## src/rtl/hanoi_pkg.sv

```systemverilog
// hanoi_pkg: shared types and width helper for the Tower of Hanoi engine
package hanoi_pkg;
    typedef enum logic [2:0] {
        OK                = 3'd0,
        BAD_PEG           = 3'd1,
        SAME_PEG          = 3'd2,
        EMPTY_SRC         = 3'd3,
        BIGGER_ON_SMALLER = 3'd4
    } move_status_t;

    typedef enum logic [1:0] {
        S_IDLE   = 2'd0,
        S_CHECK  = 2'd1,
        S_COMMIT = 2'd2,
        S_RESP   = 2'd3
    } engine_state_t;

    function automatic int disk_w(input int n);
        return $clog2(n + 1);
    endfunction
endpackage

```

## src/rtl/hanoi_engine_peg_stack.sv

```systemverilog
// hanoi_peg_stack: single-peg LIFO of disk IDs, optionally filled with the full tower at reset
// Ports: clk, rst (async active-low), push_i/disk_i push a disk, pop_i drops the top,
// top_o is the top disk (0 when empty), cnt_o the occupancy.
// With HANOI_INVARIANT_CHECK_EN defined, slots_o exposes the contents and the
// stack checks that it is strictly decreasing from bottom to top.
module hanoi_peg_stack
    import hanoi_pkg::*;
#(
    parameter int  NUM_DISKS = 4,
    parameter bit  FILL      = 1'b0,
    localparam int DISK_W    = disk_w(NUM_DISKS)
) (
    input  logic              clk,
    input  logic              rst,
    input  logic              push_i,
    input  logic              pop_i,
    input  logic [DISK_W-1:0] disk_i,
    output logic [DISK_W-1:0] top_o,
    output logic [DISK_W-1:0] cnt_o
`ifdef HANOI_INVARIANT_CHECK_EN
    ,
    output logic [NUM_DISKS*DISK_W-1:0] slots_o
`endif
);
    // Depth rounded up to the count range so any count value indexes safely.
    localparam int DEPTH = 1 << DISK_W;

    logic [DISK_W-1:0] stack_q [DEPTH];
    logic [DISK_W-1:0] cnt_q;

    always_ff @(posedge clk or negedge rst) begin
        if (!rst) begin
            for (int s = 0; s < DEPTH; s++)
                stack_q[s] <= (FILL && s < NUM_DISKS) ? DISK_W'(NUM_DISKS - s) : '0;
            cnt_q <= FILL ? DISK_W'(NUM_DISKS) : '0;
        end else begin
            if (push_i)
                stack_q[cnt_q] <= disk_i;
            cnt_q <= cnt_q + DISK_W'(push_i) - DISK_W'(pop_i);
        end
    end

    assign top_o = (cnt_q == '0) ? '0 : stack_q[cnt_q - DISK_W'(1)];
    assign cnt_o = cnt_q;

`ifdef HANOI_INVARIANT_CHECK_EN
    for (genvar s = 0; s < NUM_DISKS; s++) begin : g_slot
        assign slots_o[s*DISK_W +: DISK_W] = stack_q[s];
    end

    always @(posedge clk) begin
        if (rst) begin
            for (int s = 1; s < NUM_DISKS; s++)
                if (DISK_W'(s) < cnt_q)
                    assert (stack_q[s] < stack_q[s-1]);
        end
    end
`endif
endmodule

```

## src/rtl/hanoi_engine.sv

```systemverilog
// hanoi_engine: parametrised Tower of Hanoi state engine with move handshake and legality check
// Ports: clk, rst (async active-low); req_valid/req_ready/req_from/req_to request a move;
// resp_valid/resp_status report its outcome one pulse later; move_count counts legal
// moves (saturating); solved flags the whole tower on the last peg; peg_top holds the
// top disk per peg, peg 0 in the LSBs, 0 for an empty peg.
// Optional macro HANOI_INVARIANT_CHECK_EN adds embedded invariant checks and covers.
module hanoi_engine
    import hanoi_pkg::*;
#(
    parameter int  NUM_DISKS = 4,
    parameter int  NUM_PEGS  = 3,
    parameter int  MOVE_W    = 16,
    localparam int DISK_W    = disk_w(NUM_DISKS),
    localparam int PEG_W     = $clog2(NUM_PEGS)
) (
    input  logic                       clk,
    input  logic                       rst,
    input  logic                       req_valid,
    output logic                       req_ready,
    input  logic [PEG_W-1:0]           req_from,
    input  logic [PEG_W-1:0]           req_to,
    output logic                       resp_valid,
    output logic [2:0]                 resp_status,
    output logic [MOVE_W-1:0]          move_count,
    output logic                       solved,
    output logic [NUM_PEGS*DISK_W-1:0] peg_top
);
    localparam int LAST = NUM_PEGS - 1;

    engine_state_t     state_q;
    move_status_t      status_q, status_d;
    logic [PEG_W-1:0]  from_q, to_q;
    logic              req_ready_q, resp_valid_q, solved_q;
    logic [MOVE_W-1:0] move_count_q;

    logic [DISK_W-1:0] top [NUM_PEGS];
    logic [DISK_W-1:0] cnt [NUM_PEGS];
    logic [DISK_W-1:0] src_top, dst_top, src_cnt, dst_cnt, last_cnt_d;
    logic              commit;

`ifdef HANOI_INVARIANT_CHECK_EN
    logic [NUM_DISKS*DISK_W-1:0] slots [NUM_PEGS];
`endif

    assign commit = state_q == S_COMMIT;

    for (genvar p = 0; p < NUM_PEGS; p++) begin : g_peg
        hanoi_peg_stack #(
            .NUM_DISKS (NUM_DISKS),
            .FILL      (p == 0)
        ) u_peg (
            .clk    (clk),
            .rst    (rst),
            .push_i (commit && to_q == PEG_W'(p)),
            .pop_i  (commit && from_q == PEG_W'(p)),
            .disk_i (src_top),
            .top_o  (top[p]),
            .cnt_o  (cnt[p])
`ifdef HANOI_INVARIANT_CHECK_EN
            ,
            .slots_o(slots[p])
`endif
        );
        assign peg_top[p*DISK_W +: DISK_W] = top[p];
    end

    // Peg indices may be out of range, so select by comparison rather than indexing.
    always_comb begin
        src_top = '0;
        dst_top = '0;
        src_cnt = '0;
        dst_cnt = '0;
        for (int p = 0; p < NUM_PEGS; p++) begin
            src_top = from_q == PEG_W'(p) ? top[p] : src_top;
            src_cnt = from_q == PEG_W'(p) ? cnt[p] : src_cnt;
            dst_top = to_q == PEG_W'(p) ? top[p] : dst_top;
            dst_cnt = to_q == PEG_W'(p) ? cnt[p] : dst_cnt;
        end
    end

    always_comb begin
        status_d = ({1'b0, from_q} >= (PEG_W+1)'(NUM_PEGS) ||
                    {1'b0, to_q}   >= (PEG_W+1)'(NUM_PEGS)) ? BAD_PEG :
                   (from_q == to_q)                          ? SAME_PEG :
                   (src_cnt == '0)                           ? EMPTY_SRC :
                   (dst_cnt != '0 && src_top > dst_top)      ? BIGGER_ON_SMALLER : OK;
    end

    // Occupancy of the last peg as it will be after the committed move.
    assign last_cnt_d = cnt[LAST] + DISK_W'(to_q == PEG_W'(LAST)) - DISK_W'(from_q == PEG_W'(LAST));

    always_ff @(posedge clk or negedge rst) begin
        if (!rst) begin
            state_q      <= S_IDLE;
            from_q       <= '0;
            to_q         <= '0;
            req_ready_q  <= 1'b1;
            resp_valid_q <= 1'b0;
            status_q     <= OK;
            move_count_q <= '0;
            solved_q     <= (NUM_PEGS == 1);
        end else begin
            case (state_q)
                S_IDLE: if (req_valid) begin
                    from_q      <= req_from;
                    to_q        <= req_to;
                    req_ready_q <= 1'b0;
                    state_q     <= S_CHECK;
                end
                S_CHECK: begin
                    status_q     <= status_d;
                    resp_valid_q <= status_d != OK;
                    state_q      <= status_d == OK ? S_COMMIT : S_RESP;
                end
                S_COMMIT: begin
                    move_count_q <= &move_count_q ? move_count_q : move_count_q + 1'b1;
                    solved_q     <= last_cnt_d == DISK_W'(NUM_DISKS);
                    resp_valid_q <= 1'b1;
                    state_q      <= S_RESP;
                end
                default: begin
                    resp_valid_q <= 1'b0;
                    req_ready_q  <= 1'b1;
                    state_q      <= S_IDLE;
                end
            endcase
        end
    end

    assign req_ready   = req_ready_q;
    assign resp_valid  = resp_valid_q;
    assign resp_status = status_q;
    assign move_count  = move_count_q;
    assign solved      = solved_q;

`ifdef HANOI_INVARIANT_CHECK_EN
    always @(posedge clk) begin : inv
        int sum;
        int seen [1 << DISK_W];
        if (rst) begin
            sum = 0;
            for (int d = 0; d < (1 << DISK_W); d++)
                seen[d] = 0;
            for (int p = 0; p < NUM_PEGS; p++) begin
                sum += int'(cnt[p]);
                for (int s = 0; s < NUM_DISKS; s++)
                    if (DISK_W'(s) < cnt[p])
                        seen[slots[p][s*DISK_W +: DISK_W]]++;
            end
            assert (sum == NUM_DISKS);
            for (int d = 1; d <= NUM_DISKS; d++)
                assert (seen[d] == 1);
        end
    end

    assert property (@(posedge clk) disable iff (!rst) resp_valid |=> !resp_valid);
    cover property (@(posedge clk) disable iff (!rst) solved);
    cover property (@(posedge clk) disable iff (!rst) resp_valid && resp_status == OK);
    cover property (@(posedge clk) disable iff (!rst) resp_valid && resp_status == BAD_PEG);
    cover property (@(posedge clk) disable iff (!rst) resp_valid && resp_status == SAME_PEG);
    cover property (@(posedge clk) disable iff (!rst) resp_valid && resp_status == EMPTY_SRC);
    cover property (@(posedge clk) disable iff (!rst) resp_valid && resp_status == BIGGER_ON_SMALLER);
`endif
endmodule
```

## config.mk

```make
export PLATFORM = ihp-sg13g2
export DESIGN_NAME = hanoi_engine
export DESIGN_NICKNAME = d
export VERILOG_FILES = /design/src/rtl/hanoi_pkg.sv /design/src/rtl/hanoi_engine_peg_stack.sv /design/src/rtl/hanoi_engine.sv
export SDC_FILE = /design/constraint.sdc
export NUM_CORES = 1
export LEC_CHECK = 0
export ABC_AREA = 0
export BUFFER_PORTS_ARGS = -buffer_cell sg13g2_buf_4
export CAP_MARGIN = 20
export CELL_PAD_IN_SITES_DETAIL_PLACEMENT = 0
export CELL_PAD_IN_SITES_GLOBAL_PLACEMENT = 1
export CORE_UTILIZATION = 40
export DETAILED_ROUTE_END_ITERATION = 7
export GPL_ROUTABILITY_DRIVEN = 1
export GPL_TIMING_DRIVEN = 0
export PLACE_DENSITY_LB_ADDON = 0.15
export SLEW_MARGIN = 5
export SYNTH_ARGS = -nofsm -noshare
export SYNTH_HDL_FRONTEND = slang
export SYNTH_SLANG_ARGS = --single-unit
```

## constraint.sdc

```tcl
create_clock -name clk -period 3.2 [get_ports clk]
set_input_delay 0.64 -clock clk [delete_from_list [all_inputs] [get_ports clk]]
set_output_delay 0.64 -clock clk [all_outputs]
set_load 0.05 [all_outputs]
```

Word level (Yosys, flattened, before mapping) --
Cells that the tools add are included.
Storage, ports and cells: logic and storage cells 145, bits of input ports 7, output and inout bits 31, register bits after elaboration 109
Operators by class: add/sub/neg operators 12, equality and inequality tests 9, order comparisons 12, bitwise gates (word level) 8, mux-type cells 43, reduce and logical (&&, ||, !) cells 26
Operator list (count):
- 3-bit two-way mux | 28
- 24-bit bitwise mux | 3
- 3-bit binary-select mux with 3-bit select | 3
- 3-bit demux with 3-bit select | 3
- 4-bit greater-or-equal comparator, second input constant | 6
- 3-bit NOT with 4-bit output | 6
- 16-bit by 1-bit adder with 16-bit output, second input constant | 1
- 16-bit AND reduction | 1
- 3-bit zero test | 5
- 3-bit by 1-bit adder with 3-bit output | 4
- 4-bit by 1-bit less-than comparator with 1-bit output, second input constant | 3
- 3-bit by 1-bit subtractor with 3-bit output | 4
- 1-bit logical AND | 10
- 3-bit by 1-bit subtractor with 3-bit output, second input constant | 3
- 2-bit by 1-bit == test with 1-bit output, second input constant | 3
- 2-bit == test, second input constant | 3
- 2-bit zero test | 3
- 2-bit case mux with 3 select lines | 1
- 2-bit AND reduction | 3
- 3-bit nonzero test | 2
- 2-bit greater-or-equal comparator, second input constant | 2
- 3-bit == test, second input constant | 1
- 3-bit > comparator | 1
- 1-bit case mux with 3 select lines | 1
- 8 further kinds | 10

Longest topological paths before layout --
Gate-level depths: netlist (run 1).
word-level depth 18, gate-level depth with buffers 10, depth with buffers taken out 8

Hierarchy --
Synthesis (run 1) repeated with hierarchy kept, for this count alone.
Unflattened totals: cell total of the unflattened synthesis 455, area total of the unflattened synthesis 9487.1 um2
By module, submodules not included:
- hanoi_peg_stack at g_peg[1].u_peg ... | area an instance 2193.5 um2, times used 2, sequential area each 1175.7 um2, cells each 89
- hanoi_engine | area an instance 2897.4 um2, times used 1, sequential area each 1371.7 um2, cells each 174
- hanoi_peg_stack at g_peg[0].u_peg | area an instance 2202.6 um2, times used 1, sequential area each 1175.7 um2, cells each 103

Worst setup path after synthesis (run 1) --
OpenSTA, ideal clock, no wires.
path kind reg-to-reg, start register g_peg[0].u_peg.cnt_q[0], end register resp_valid_q (netlist: resp_valid), library setup time 0.133 ns, path slack 1.448 ns, arrival 1.619 ns, path buffers 1, stages on the path, launching flop included 10, data required time 3.067 ns, period minus slack after synthesis 1.752 ns, cell sequence dfrbpq_1 buf_2 inv_1 o21ai_1 a21oi_1 nor3_1 a221oi_1 a22oi_1 a21o_1 a221oi_1
On the way: word-level cells in the longest chain between the ends 17, elaborated cells on any way between the ends 29, classes of those cells add/sub (1); order compare (1); mux (21); bitwise (1); reduce/logical (5)
RTL lines:
- start, declared | RTL line hanoi_engine_peg_stack.sv:29 | logic [DISK_W-1:0] cnt_q;
- start signal, assigned | RTL line hanoi_engine_peg_stack.sv:35 | cnt_q <= FILL ? DISK_W'(NUM_DISKS) : '0;
- start signal, assigned | RTL line hanoi_engine_peg_stack.sv:39 | cnt_q <= cnt_q + DISK_W'(push_i) - DISK_W'(pop_i);
- 3-bit by 1-bit subtractor with 3-bit output | RTL line hanoi_engine_peg_stack.sv:43 | assign top_o = (cnt_q == '0) ? '0 : stack_q[cnt_q - DISK_W'(1)];
- 3-bit NOT with 4-bit output (not written as such) | RTL line hanoi_engine_peg_stack.sv:43
- 3-bit binary-select mux with 3-bit select | RTL line hanoi_engine_peg_stack.sv:43
- 3-bit two-way mux (not written as such) (2 in a row) | RTL line hanoi_engine_peg_stack.sv:43
- 3-bit two-way mux * | RTL line hanoi_engine_peg_stack.sv:43
- net peg_top[2] | RTL line hanoi_engine.sv:26 | output logic [NUM_PEGS*DISK_W-1:0] peg_top
- 3-bit two-way mux (on tied branches) (3 in a row) | RTL line hanoi_engine.sv:74, hanoi_engine.sv:76
- 3-bit > comparator * | RTL line hanoi_engine.sv:86 | (dst_cnt != '0 && src_top > dst_top) ? BIGGER_ON_SMALLER : OK;
- 1-bit logical AND * | RTL line hanoi_engine.sv:86
- 3-bit two-way mux * | RTL line hanoi_engine.sv:86
- 3-bit two-way mux * | RTL line hanoi_engine.sv:85 | (src_cnt == '0) ? EMPTY_SRC :
- 3-bit two-way mux * | RTL line hanoi_engine.sv:84 | (from_q == to_q) ? SAME_PEG :
- 3-bit two-way mux * | RTL line hanoi_engine.sv:83 | {1'b0, to_q} >= (PEG_W+1)'(NUM_PEGS)) ? BAD_PEG :
- 3-bit nonzero test * | RTL line hanoi_engine.sv:112 | resp_valid_q <= status_d != OK;
- 1-bit case mux with 3 select lines * | RTL line hanoi_engine.sv:103 | case (state_q)
- end signal, assigned | RTL line hanoi_engine.sv:112
- end signal, assigned | RTL line hanoi_engine.sv:118 | resp_valid_q <= 1'b1;
- end signal, assigned | RTL line hanoi_engine.sv:122 | resp_valid_q <= 1'b0;
- end, declared | RTL line hanoi_engine.sv:33 | logic req_ready_q, resp_valid_q, solved_q;
Mark *: on every way through the listed nets, which the timed path passes. The rest lies on a longest branch. The select of a mux whose other input is x is not followed. A chain may end at the register's enable or synchronous reset.

Final worst setup path (run 1) --
start register g_peg[1].u_peg.cnt_q[0], end output port peg_top[4]
On the way: word-level cells in the longest chain between the ends 6, elaborated cells on any way between the ends 7, classes of those cells add/sub (1); mux (4); bitwise (1); reduce/logical (1)
RTL lines (RTL line):
- start, declared | hanoi_engine_peg_stack.sv:29
- start signal, assigned | hanoi_engine_peg_stack.sv:35
- start signal, assigned | hanoi_engine_peg_stack.sv:39
- 3-bit by 1-bit subtractor with 3-bit output | hanoi_engine_peg_stack.sv:43
- 3-bit NOT with 4-bit output (not written as such) | hanoi_engine_peg_stack.sv:43
- 3-bit binary-select mux with 3-bit select | hanoi_engine_peg_stack.sv:43
- 3-bit two-way mux (not written as such) (2 in a row) | hanoi_engine_peg_stack.sv:43
- 3-bit two-way mux * | hanoi_engine_peg_stack.sv:43
- end, declared | hanoi_engine.sv:26
Every way passes the cells marked *; elsewhere a longest branch is shown, timed or not. The select of a mux whose other input is x is not followed.

==> reports/results.ini, run 1 <==
[placement]
place_area_um2 = 10100
dpl.cell_count = 600
dp_hpwl_um = 14100
gp_congestion = 0.476
io_buffers = 37

[grt]
grt_antenna_before_repair = 0
grt_use_total_pct = 7.12
grt_overflow_total = 0
grt_pass1_vias = 4221
grt_max_degree = 17
grt_pass1_wl_um = 28300

[timing]
tns_ns = 0
finalCriticalPeriod_ns = 2.27
finalHoldViolCount = 0
setup_violations = 0
drv_fanout = 1
fin_skew_ns = 0.0163
rsz0062_at_grt = false
worstMarginPinSlew_ns = 0.516
slew_violations = 0
max_freq_ghz = 0.441
post-route-period-util_pct = 70.8
slew_headroom_pct = 79.4

[layout]
fin_cells = 629
layout_common_cells = dfrbpq_1 (100), buf_1 (65), nand2_1 (50)
final_common_cell = dfrbpq_1
fillCellCount = 1302
drive_gt1_share_pct = 12.1
nets = 626
antennaDiodeCount = 0
syn2layout_area_growth_pct = 17.7
finalInstanceArea_um2 = 10900

[pwr]
vdd.ir_drop.worst_v = 0.00525
p_per_area_nw_per_um2 = 531
power_leakage_nw = 781

[clock_network]
clock-sinks = 100
clock_latency_ns = 0.31
cts_hold_buf = 0
cts_setup_buffers = 0
numCtsBuffers = 17
cts_buffer_depth = 2
path_clk_slew_ns = 0.03
cts_resized = 0
cts-root-buf = buf_8
cts_tree = built
htree_levels = 4

[yosys]
synth-compound-area-share_pct = 9.80
synth_area_leaders = dfrbpq_1 (53%), mux2_1 (7.2%), nand2_1 (3.9%)
synthDistinctLibCells = 33
ys_seq_area_share_pct = 52.8
synth_xor_area_share_pct = 4.23
synth_ff_type = dfrbpq_1
yosysTopAreaCell = dfrbpq_1
syn-num-nets = 530
synth_simple_gate_area_share_pct = 19.4
syn-instance-count = 523
ys.warnings.count = 1
synth-seq-cells = 100
synth_comb_area_leader = simple AND/OR/NAND/NOR gates
syn_area_per_cell_um2 = 17.7
syn_area_um2 = 9280
synth.area.mux_share_pct = 8.88
netlist.area_leader.share_pct = 52.8

[critical_path]
cp_data_arrival_time_ns = 1.63
critPathRequiredTime_ns = 2.56
cp_max_fo = 8
crit_type = reg -> out
end_kind = output pin
crit_path_start_kind = flop

[floorplan]
n_tap_cell = 0
start_util_pct = 41.5
core-area_um2 = 22400
die_area_um2 = 35100
die_w_um = 187
ios = 38
dieHeight_um = 187
rows = 39

[detailed_routing]
routed_wl_um = 17900
dr.pass1.iters = 4
wl_metal4_um = 463
metal3_length_um = 8170
detail_route.iter0.violations = 234
wl_metal2_um = 9270
dr_total_vias = 4074
ant_nets = 0
vias_per_cell = 6.48
wire_per_inst_um = 28.5
route.detailed.drc = 0

[min_path]
holdCritPathClass = reg -> reg

[status]
violations = max-fanout violations
outcome = complete, but fails checks

[job]
cap_violations = 0

## area by class of cell
| type | instances | area (um2) | area share [%] |
|---|---|---|---|
| inverter | 14 | 76.2 | 0.698 |
| multi-input combinational | 366 | 3920 | 35.9 |
| clock inverter | 12 | 65.3 | 0.598 |
| timing repair buffer | 77 | 827 | 7.58 |
| sequential | 100 | 4900 | 44.9 |
| buffer | 43 | 379 | 3.47 |
| clock buffer | 17 | 749 | 6.86 |
## Yosys cell counts (12+ instances only)
| cell | instances |
|---|---|
| a21oi_1 | 32 |
| buf_2 | 15 |
| nor3_1 | 16 |
| xnor2_1 | 22 |
| mux2_1 | 37 |
| and2_1 | 18 |
| inv_1 | 14 |
| nand2_1 | 50 |
| o21ai_1 | 38 |
| nor2_1 | 40 |
| buf_1 | 25 |
| dfrbpq_1 | 100 |
| nand3_1 | 21 |
| nor2b_1 | 12 |
| nand2b_1 | 17 |
## per-layer routing
layer	vias up	part of all wire [%]	global-route usage [%]
Metal1	2084	-	-
Metal2	1905	52	17.5
Metal3	85	46	11.6
Metal4	0	2.6	0.0126
Metal5	-	0	0
## critical path, stage by stage, from the launching register on
cell      delay [ns]
dfrbpq_1        0.19
buf_8           0.08
buf_1           0.19
buf_2           0.14
buf_1           0.16
a21oi_1         0.09
nor3_1          0.25
buf_4           0.22
## sequential cells by signal (all words and copies together) (netlist names)
name / cells
from_q: 2
g_peg.u_peg.cnt_o: 9
g_peg.u_peg.stack_q: 63
move_count: 16
req_ready: 1
resp_status: 3
resp_valid: 1
solved: 1
state_q: 2
to_q: 2
## stage by stage
step | hold slack [ns] | worst slack, ns | total power, W | utilization, %
2_1_floorplan | 0.260 | 1.45 | 0.00395 | -
3_3_place_gp | 0.273 | 1.50 | 0.00457 | 43.9
3_5_place_dp | 0.275 | 1.18 | 0.00469 | 45.2
4_1_cts | 0.283 | 0.930 | 0.00585 | 48.8
5_1_grt | 0.303 | 0.783 | 0.00613 | 48.8
6_report | 0.281 | 0.933 | 0.00580 | 48.8
## logic make-up after synthesis
| kind of cell | after synthesis |
|---|---|
| DFF | 100 |
| and+or+nand+nor | 206 |
| muxes | 41 |
| xor gates and xnor gates | 27 |
| buffers and inverters | 57 |
| AOI/OAI and AO/OA | 92 |
## worst paths after layout
| check | from | to | slack, ns | cells after the start |
|---|---|---|---|---|
| setup / recovery | g_peg[1].u_peg.cnt_o[0]$_DFF_PN0_ | peg_top[4] | 0.93 | 7 |
| hold / removal | g_peg[0].u_peg.stack_q[14]$_DFFE_PN0P_ | g_peg[0].u_peg.stack_q[14]$_DFFE_PN0P_ | 0.28 | 2 |
| setup reg to reg | g_peg[1].u_peg.cnt_o[0]$_DFF_PN0_ | g_peg[1].u_peg.stack_q[14]$_DFFE_PN0P_ | 1.17 | 13 |
| hold reg to reg | g_peg[0].u_peg.stack_q[14]$_DFFE_PN0P_ | g_peg[0].u_peg.stack_q[14]$_DFFE_PN0P_ | 0.28 | 2 |
| max in group asynchronous | rst | req_ready$_DFFE_PN1P_ | 1.73 | 5 |
| min in group asynchronous | rst | g_peg[2].u_peg.stack_q[6]$_DFFE_PN0P_ | 0.66 | 2 |
## power by group
group,switching [W],internal (W),total (W)
Sequential,0.000149,0.00234,0.00249
Combinational,0.00130,0.000873,0.00217
Clock,0.000377,0.000760,0.00114
Power figures use the tool's default switching activity.
==> run 2, diff against run 1 <==
clock period = 2.2 ns   (was 3.2 ns; I/O delays follow)
==> reports/results.ini, run 2 (same netlist as run 1, synthesis figures left out) <==
[grt]
grt_max_degree = 17  ; unchanged
grt_overflow_total = 0  ; unchanged
grtUsagemetal4_pct = 0.0126  ; unchanged
grt_busiest_layer = Metal2  ; unchanged
grt_use_total_pct = 7.12  ; unchanged
grt_use_metal2_pct = 17.5  ; unchanged
grt_use_metal3_pct = 11.6  ; unchanged
grt_pass1_vias = 4221  ; unchanged
grt_antenna_before_repair = 0  ; unchanged
grt_pass1_wl_um = 28300  ; unchanged

[status]
violations = max-fanout violations  ; unchanged
outcome = complete, but fails checks  ; unchanged

[detailed_routing]
wire_per_inst_um = 28.4  ; was 28.5 um
routed_wl_um = 17900  ; about the same
route.detailed.drc = 0  ; unchanged
dr_total_vias = 4053  ; was 4074
wl_metal4_um = 424  ; was 463 um
metal3_length_um = 8180  ; was 8170 um
wl_metal2_um = 9280  ; was 9270 um
detail_route.iter0.violations = 266  ; was 234
ant_nets = 0  ; unchanged
dr.pass1.iters = 5  ; was 4
vias_per_cell = 6.44  ; was 6.48

[critical_path]
cp_max_fo = 8  ; unchanged
crit_type = reg -> out  ; unchanged
cpMaxStageDelayCell = nor4_2  ; was nor3_1
critPathRequiredTime_ns = 1.76  ; was 2.56 ns
slowest_delay_ns = 0.23  ; was 0.25 ns
crit_path_start_kind = flop  ; unchanged
end_kind = output pin  ; unchanged
cpMostUsedCell = buf_1  ; unchanged
cp_cell_sequence = buf_8, buf_1, buf_2, buf_1, nor3_1, nor4_2, buf_4  ; was buf_8, buf_1, buf_2, buf_1, a21oi_1, nor3_1, buf_4
cp_data_arrival_time_ns = 1.58  ; was 1.63 ns

[floorplan]
rows = 39  ; unchanged
n_tap_cell = 0  ; unchanged
die_area_um2 = 35100  ; unchanged
die_w_um = 187  ; unchanged
dieHeight_um = 187  ; unchanged
start_util_pct = 41.5  ; unchanged
core-area_um2 = 22400  ; unchanged
ios = 38  ; unchanged

[min_path]
holdCritPathClass = reg -> reg  ; unchanged

[clock_network]
path_clk_slew_ns = 0.03  ; about the same
cts-root-buf = buf_8  ; unchanged
cts_buffer_depth = 2  ; unchanged
cts_setup_buffers = 0  ; unchanged
cts_hold_buf = 0  ; unchanged
clock_latency_ns = 0.31  ; about the same
cts_tree = built  ; unchanged
numCtsBuffers = 17  ; unchanged
cts_resized = 0  ; unchanged
clock-sinks = 100  ; unchanged
htree_levels = 4  ; unchanged

[job]
cap_violations = 0  ; unchanged

[timing]
worstMarginPinSlew_ns = 0.514  ; was 0.516 ns
slew_headroom_pct = 79.5  ; was 79.4%
setup_violations = 0  ; unchanged
rsz0062_at_grt = false  ; unchanged
holdWs_ns = 0.284  ; was 0.281 ns
finalHoldViolCount = 0  ; unchanged
tns_ns = 0  ; unchanged
fin_skew_ns = 0.0151  ; was 0.0163 ns
slew_violations = 0  ; unchanged
post-route-period-util_pct = 91.7
drv_fanout = 1  ; unchanged
finalCriticalPeriod_ns = 2.02
max_freq_ghz = 0.496

[pwr]
power_leakage_nw = 780  ; was 781 nW
vdd.ir_drop.worst_v = 0.00766  ; was 0.00525 V
p_per_area_nw_per_um2 = 772  ; was 531 nW/um2
p_total_w = 0.00844  ; was 0.00580 W

[layout]
drive_gt1_share_pct = 12.6  ; was 12.1%
nets = 626  ; unchanged
layout_common_cells = dfrbpq_1 (100), buf_1 (63), nand2_1 (50)  ; was dfrbpq_1 (100), buf_1 (65), nand2_1 (50)
antennaDiodeCount = 0  ; unchanged
syn2layout_area_growth_pct = 17.8  ; was 17.7%
largest_reg_flops = 63  ; unchanged
fillCellCount = 1304  ; was 1302
final_common_cell = dfrbpq_1  ; unchanged
regMostFlops = g_peg.u_peg.stack_q  ; unchanged
finalInstanceArea_um2 = 10900  ; about the same

[placement]
place_area_um2 = 10100  ; unchanged
gp_congestion = 0.476  ; unchanged
dp_hpwl_um = 14100  ; unchanged
io_buffers = 37  ; unchanged

## run 2: cell types whose count changed in the layout (fill, tap and decap cells not counted)
cell	delta
buf_1	-2
nor3_2	+1
nor3_1	-1
buf_2	+2
## run 2: stage by stage
stage,setup WS [ns],instances,util (%)
finish,0.183,629,48.9
global route,0.00329,629,48.9
CTS,0.130,629,48.8
detailed placement,0.183,600,45.2
global placement,0.500,560,43.9
floorplan,0.448,523,-
## run 2: layout make-up
class | count | area (um2) | share of cell area [%]
plain buffers | 43 | 379 | 3.47
clock inverters | 12 | 65.3 | 0.598
inverters | 14 | 76.2 | 0.697
repair buffers | 77 | 831 | 7.60
flip-flops and latches | 100 | 4900 | 44.8
multi-input cells | 366 | 3930 | 35.9
clock buffers | 17 | 749 | 6.86
## run 2: power by group
part | switching (W) | internal, W
Combinational | 0.00189 | 0.00128
Sequential | 0.000216 | 0.00340
Clock | 0.000549 | 0.00111
Total | 0.00266 | 0.00578
## run 2: worst paths after layout
kind                            cells past startpoint                               endpoint                                   from  slack [ns]
worst max-delay path                                7                             peg_top[3]      g_peg[1].u_peg.cnt_o[0]$_DFF_PN0_        0.18
worst min-delay path                                2  g_peg[0].u_peg.stack_q[8]$_DFFE_PN0P_  g_peg[0].u_peg.stack_q[8]$_DFFE_PN0P_        0.28
worst max register to register                     11                 resp_valid$_DFFE_PN0N_      g_peg[1].u_peg.cnt_o[0]$_DFF_PN0_        0.23
worst min register to register                      2  g_peg[0].u_peg.stack_q[8]$_DFFE_PN0P_  g_peg[0].u_peg.stack_q[8]$_DFFE_PN0P_        0.28
max in group asynchronous                           5                  req_ready$_DFFE_PN1P_                                    rst        0.94
min in group asynchronous                           2  g_peg[2].u_peg.stack_q[6]$_DFFE_PN0P_                                    rst        0.46
## run 2: critical path, delay by kind of cell (launching register included)
kind | cells | cell delay, ns
flip-flops | 1 | 0.19
buffers and inverters | 5 | 0.75
AND/OR/NAND/NOR | 2 | 0.32
## run 2: metal layers
metal / up-vias / part of all wire, %
Metal5: - / 0
Metal4: 0 / 2.4
Metal3: 71 / 46
Metal2: 1900 / 52
Metal1: 2082 / -
==> run 3, diff against run 2 <==
--- a/config.mk
+++ b/config.mk
@@ -11,4 +11,5 @@
 export CELL_PAD_IN_SITES_DETAIL_PLACEMENT = 0
 export CELL_PAD_IN_SITES_GLOBAL_PLACEMENT = 1
+export CORE_ASPECT_RATIO = 1.4
 export CORE_UTILIZATION = 40
 export DETAILED_ROUTE_END_ITERATION = 7
@@ -16,5 +17,5 @@
 export GPL_TIMING_DRIVEN = 0
 export PLACE_DENSITY_LB_ADDON = 0.15
-export SLEW_MARGIN = 5
+export SLEW_MARGIN = 20
 export SYNTH_ARGS = -nofsm -noshare
 export SYNTH_HDL_FRONTEND = slang
==> constraint.sdc (replaced) <==
create_clock -name clk -period 2.2 [get_ports clk]
set_input_delay 0.33 -clock clk [delete_from_list [all_inputs] [get_ports clk]]
set_output_delay 0.33 -clock clk [all_outputs]
set_load 0.05 [all_outputs]
==> reports/results.ini, run 3 (same netlist as run 1, synthesis figures left out) <==
[status]
outcome = complete, but fails checks  ; unchanged
violations = max-fanout violations  ; unchanged

[clock_network]
cts_tree = built  ; unchanged
htree_levels = 4  ; unchanged
numCtsBuffers = 17  ; unchanged
cts-root-buf = buf_8  ; unchanged
cts_buffer_depth = 2  ; unchanged
clock-sinks = 100  ; unchanged
clock_latency_ns = 0.30  ; was 0.31 ns
cts_hold_buf = 0  ; unchanged
path_clk_slew_ns = 0.03  ; about the same

[layout]
fin_util_pct = 47.9  ; was 48.9%
antennaDiodeCount = 0  ; unchanged
syn2layout_area_growth_pct = 17.6  ; was 17.8%
fillCellCount = 1313  ; was 1304
drive_gt1_share_pct = 12.3  ; was 12.6%
layout_common_cells = dfrbpq_1 (100), buf_1 (63), nand2_1 (50)  ; unchanged
nets = 625  ; was 626
regMostFlops = g_peg.u_peg.stack_q  ; unchanged
final_common_cell = dfrbpq_1  ; unchanged
largest_reg_flops = 63  ; unchanged

[floorplan]
rows = 47  ; was 39
die_w_um = 164  ; was 187 um
dieHeight_um = 215  ; was 187 um
ios = 38  ; unchanged
core-area_um2 = 22800  ; was 22400 um2
start_util_pct = 40.7  ; was 41.5%
die_area_um2 = 35200  ; was 35100 um2
n_tap_cell = 0  ; unchanged

[timing]
drv_fanout = 1  ; unchanged
slew_violations = 0  ; unchanged
fin_skew_ns = 0.00681  ; was 0.0151 ns
max_freq_ghz = 0.482  ; was 0.496 GHz
setup_violations = 0  ; unchanged
worstMarginPinSlew_ns = 0.499  ; was 0.514 ns
rsz0062_at_grt = false  ; unchanged
finalCriticalPeriod_ns = 2.08  ; was 2.02 ns
tns_ns = 0  ; unchanged
post-route-period-util_pct = 94.3  ; was 91.7%
finalHoldViolCount = 0  ; unchanged
slew_headroom_pct = 80.1  ; was 79.5%

[critical_path]
critPathRequiredTime_ns = 2.36  ; was 1.76 ns
crit_path_start_kind = flop  ; unchanged
cp_max_fo = 8  ; unchanged
cp_data_arrival_time_ns = 2.23  ; was 1.58 ns
end_kind = flop  ; was output pin
crit_type = reg -> reg  ; was reg -> out

[detailed_routing]
route.detailed.drc = 0  ; unchanged
vias_per_cell = 6.49  ; was 6.44
ant_nets = 0  ; unchanged
dr_total_vias = 4077  ; was 4053
detail_route.iter0.violations = 231  ; was 266
wire_per_inst_um = 29.8  ; was 28.4 um
dr.pass1.iters = 4  ; was 5
routed_wl_um = 18700  ; was 17900 um

[placement]
io_buffers = 37  ; unchanged
dp_hpwl_um = 14700  ; was 14100 um
gp_congestion = 0.496  ; was 0.476

[grt]
grt_use_total_pct = 7.47  ; was 7.12%
grt_antenna_before_repair = 0  ; unchanged
grt_pass1_wl_um = 28700  ; was 28300 um
grt_overflow_total = 0  ; unchanged
grt_max_degree = 17  ; unchanged
grt_pass1_vias = 4169  ; was 4221

[pwr]
p_per_area_nw_per_um2 = 779  ; was 772 nW/um2
vdd.ir_drop.worst_v = 0.00979  ; was 0.00766 V
power_leakage_nw = 811  ; was 780 nW

[min_path]
holdCritPathClass = in -> reg  ; was reg -> reg

[job]
cap_violations = 0  ; unchanged

-- run 3: changes by cell type in the layout (fill, tap and decap cells not counted) --
cell    before  now
buf_2       17   16
nor3_1      15   16
nor3_2       1    0
-- run 3: path summary, 6_finish.rpt --
kind                                                  startpoint                                     end  slack (ns)  cells after the start
max in group asynchronous                                    rst  g_peg[0].u_peg.stack_q[16]$_DFFE_PN1P_        0.97                      5
max                            g_peg[1].u_peg.cnt_o[0]$_DFF_PN0_                  resp_valid$_DFFE_PN0N_        0.12                     11
max reg2reg                    g_peg[1].u_peg.cnt_o[0]$_DFF_PN0_                  resp_valid$_DFFE_PN0N_        0.12                     11
min in group asynchronous                                    rst  g_peg[2].u_peg.stack_q[18]$_DFFE_PN0P_        0.56                      3
min reg2reg                g_peg[1].u_peg.stack_q[8]$_DFFE_PN0P_   g_peg[1].u_peg.stack_q[8]$_DFFE_PN0P_        0.29                      2
min                                                    req_to[1]                     to_q[1]$_DFFE_PN0P_        0.23                      2
-- run 3: metal layers --
layer | global-route usage (%) | wire length (um) | up-vias
Metal2 | 19.5 | 10500 | 1939
Metal1 | - | - | 2079
Metal5 | 0 | 32 | -
Metal4 | 0.0389 | 414 | 2
Metal3 | 11.3 | 7810 | 57
-- run 3: worst max-delay path, stage by stage (launching register included) --
cell and delay (ns):
dfrbpq_1 0.19, buf_8 0.08, buf_1 0.18, buf_2 0.14
buf_1 0.16, nor3_1 0.12, nor4_2 0.27, a22oi_1 0.15
a221oi_1 0.22, a22oi_1 0.10, a21o_1 0.19, a221oi_1 0.13
-- run 3: report_power, final --
part	total, W	switching [W]	internal, W
sequential	0.00362	0.000226	0.00340
clock	0.00166	0.000554	0.00110
combinational	0.00322	0.00194	0.00127
-- run 3: area by class of cell --
cell class	instances	area, um2	area share [%]
Inverter	14	76.2	0.698
Timing Repair Buffer	76	822	7.53
Clock inverter	12	65.3	0.599
Sequential cell	100	4900	44.9
Clock buffer	17	749	6.87
Buffer	43	379	3.48
Multi-Input combinational cell	366	3920	35.9
-- run 3: what timing repair did --
| action | 4_1_cts | 5_1_grt |
|---|---|---|
| endpoints found under the setup margin | 0 | 8 |
| setup buffers | 0 | 0 |
| resized for setup | 0 | 1 |
-- run 3: stage by stage --
stage	power, W	std cells	setup WS (ns)	hold WS (ns)	area (um2)
2_1_floorplan	0.00575	523	0.448	0.260	9280
3_3_place_gp	0.00668	560	0.496	0.272	9810
3_5_place_dp	0.00687	599	0.128	0.277	10100
4_1_cts	0.00855	628	0.0980	0.207	10900
5_1_grt	0.00895	628	0.00145	0.200	10900
6_report	0.00850	628	0.124	0.226	10900
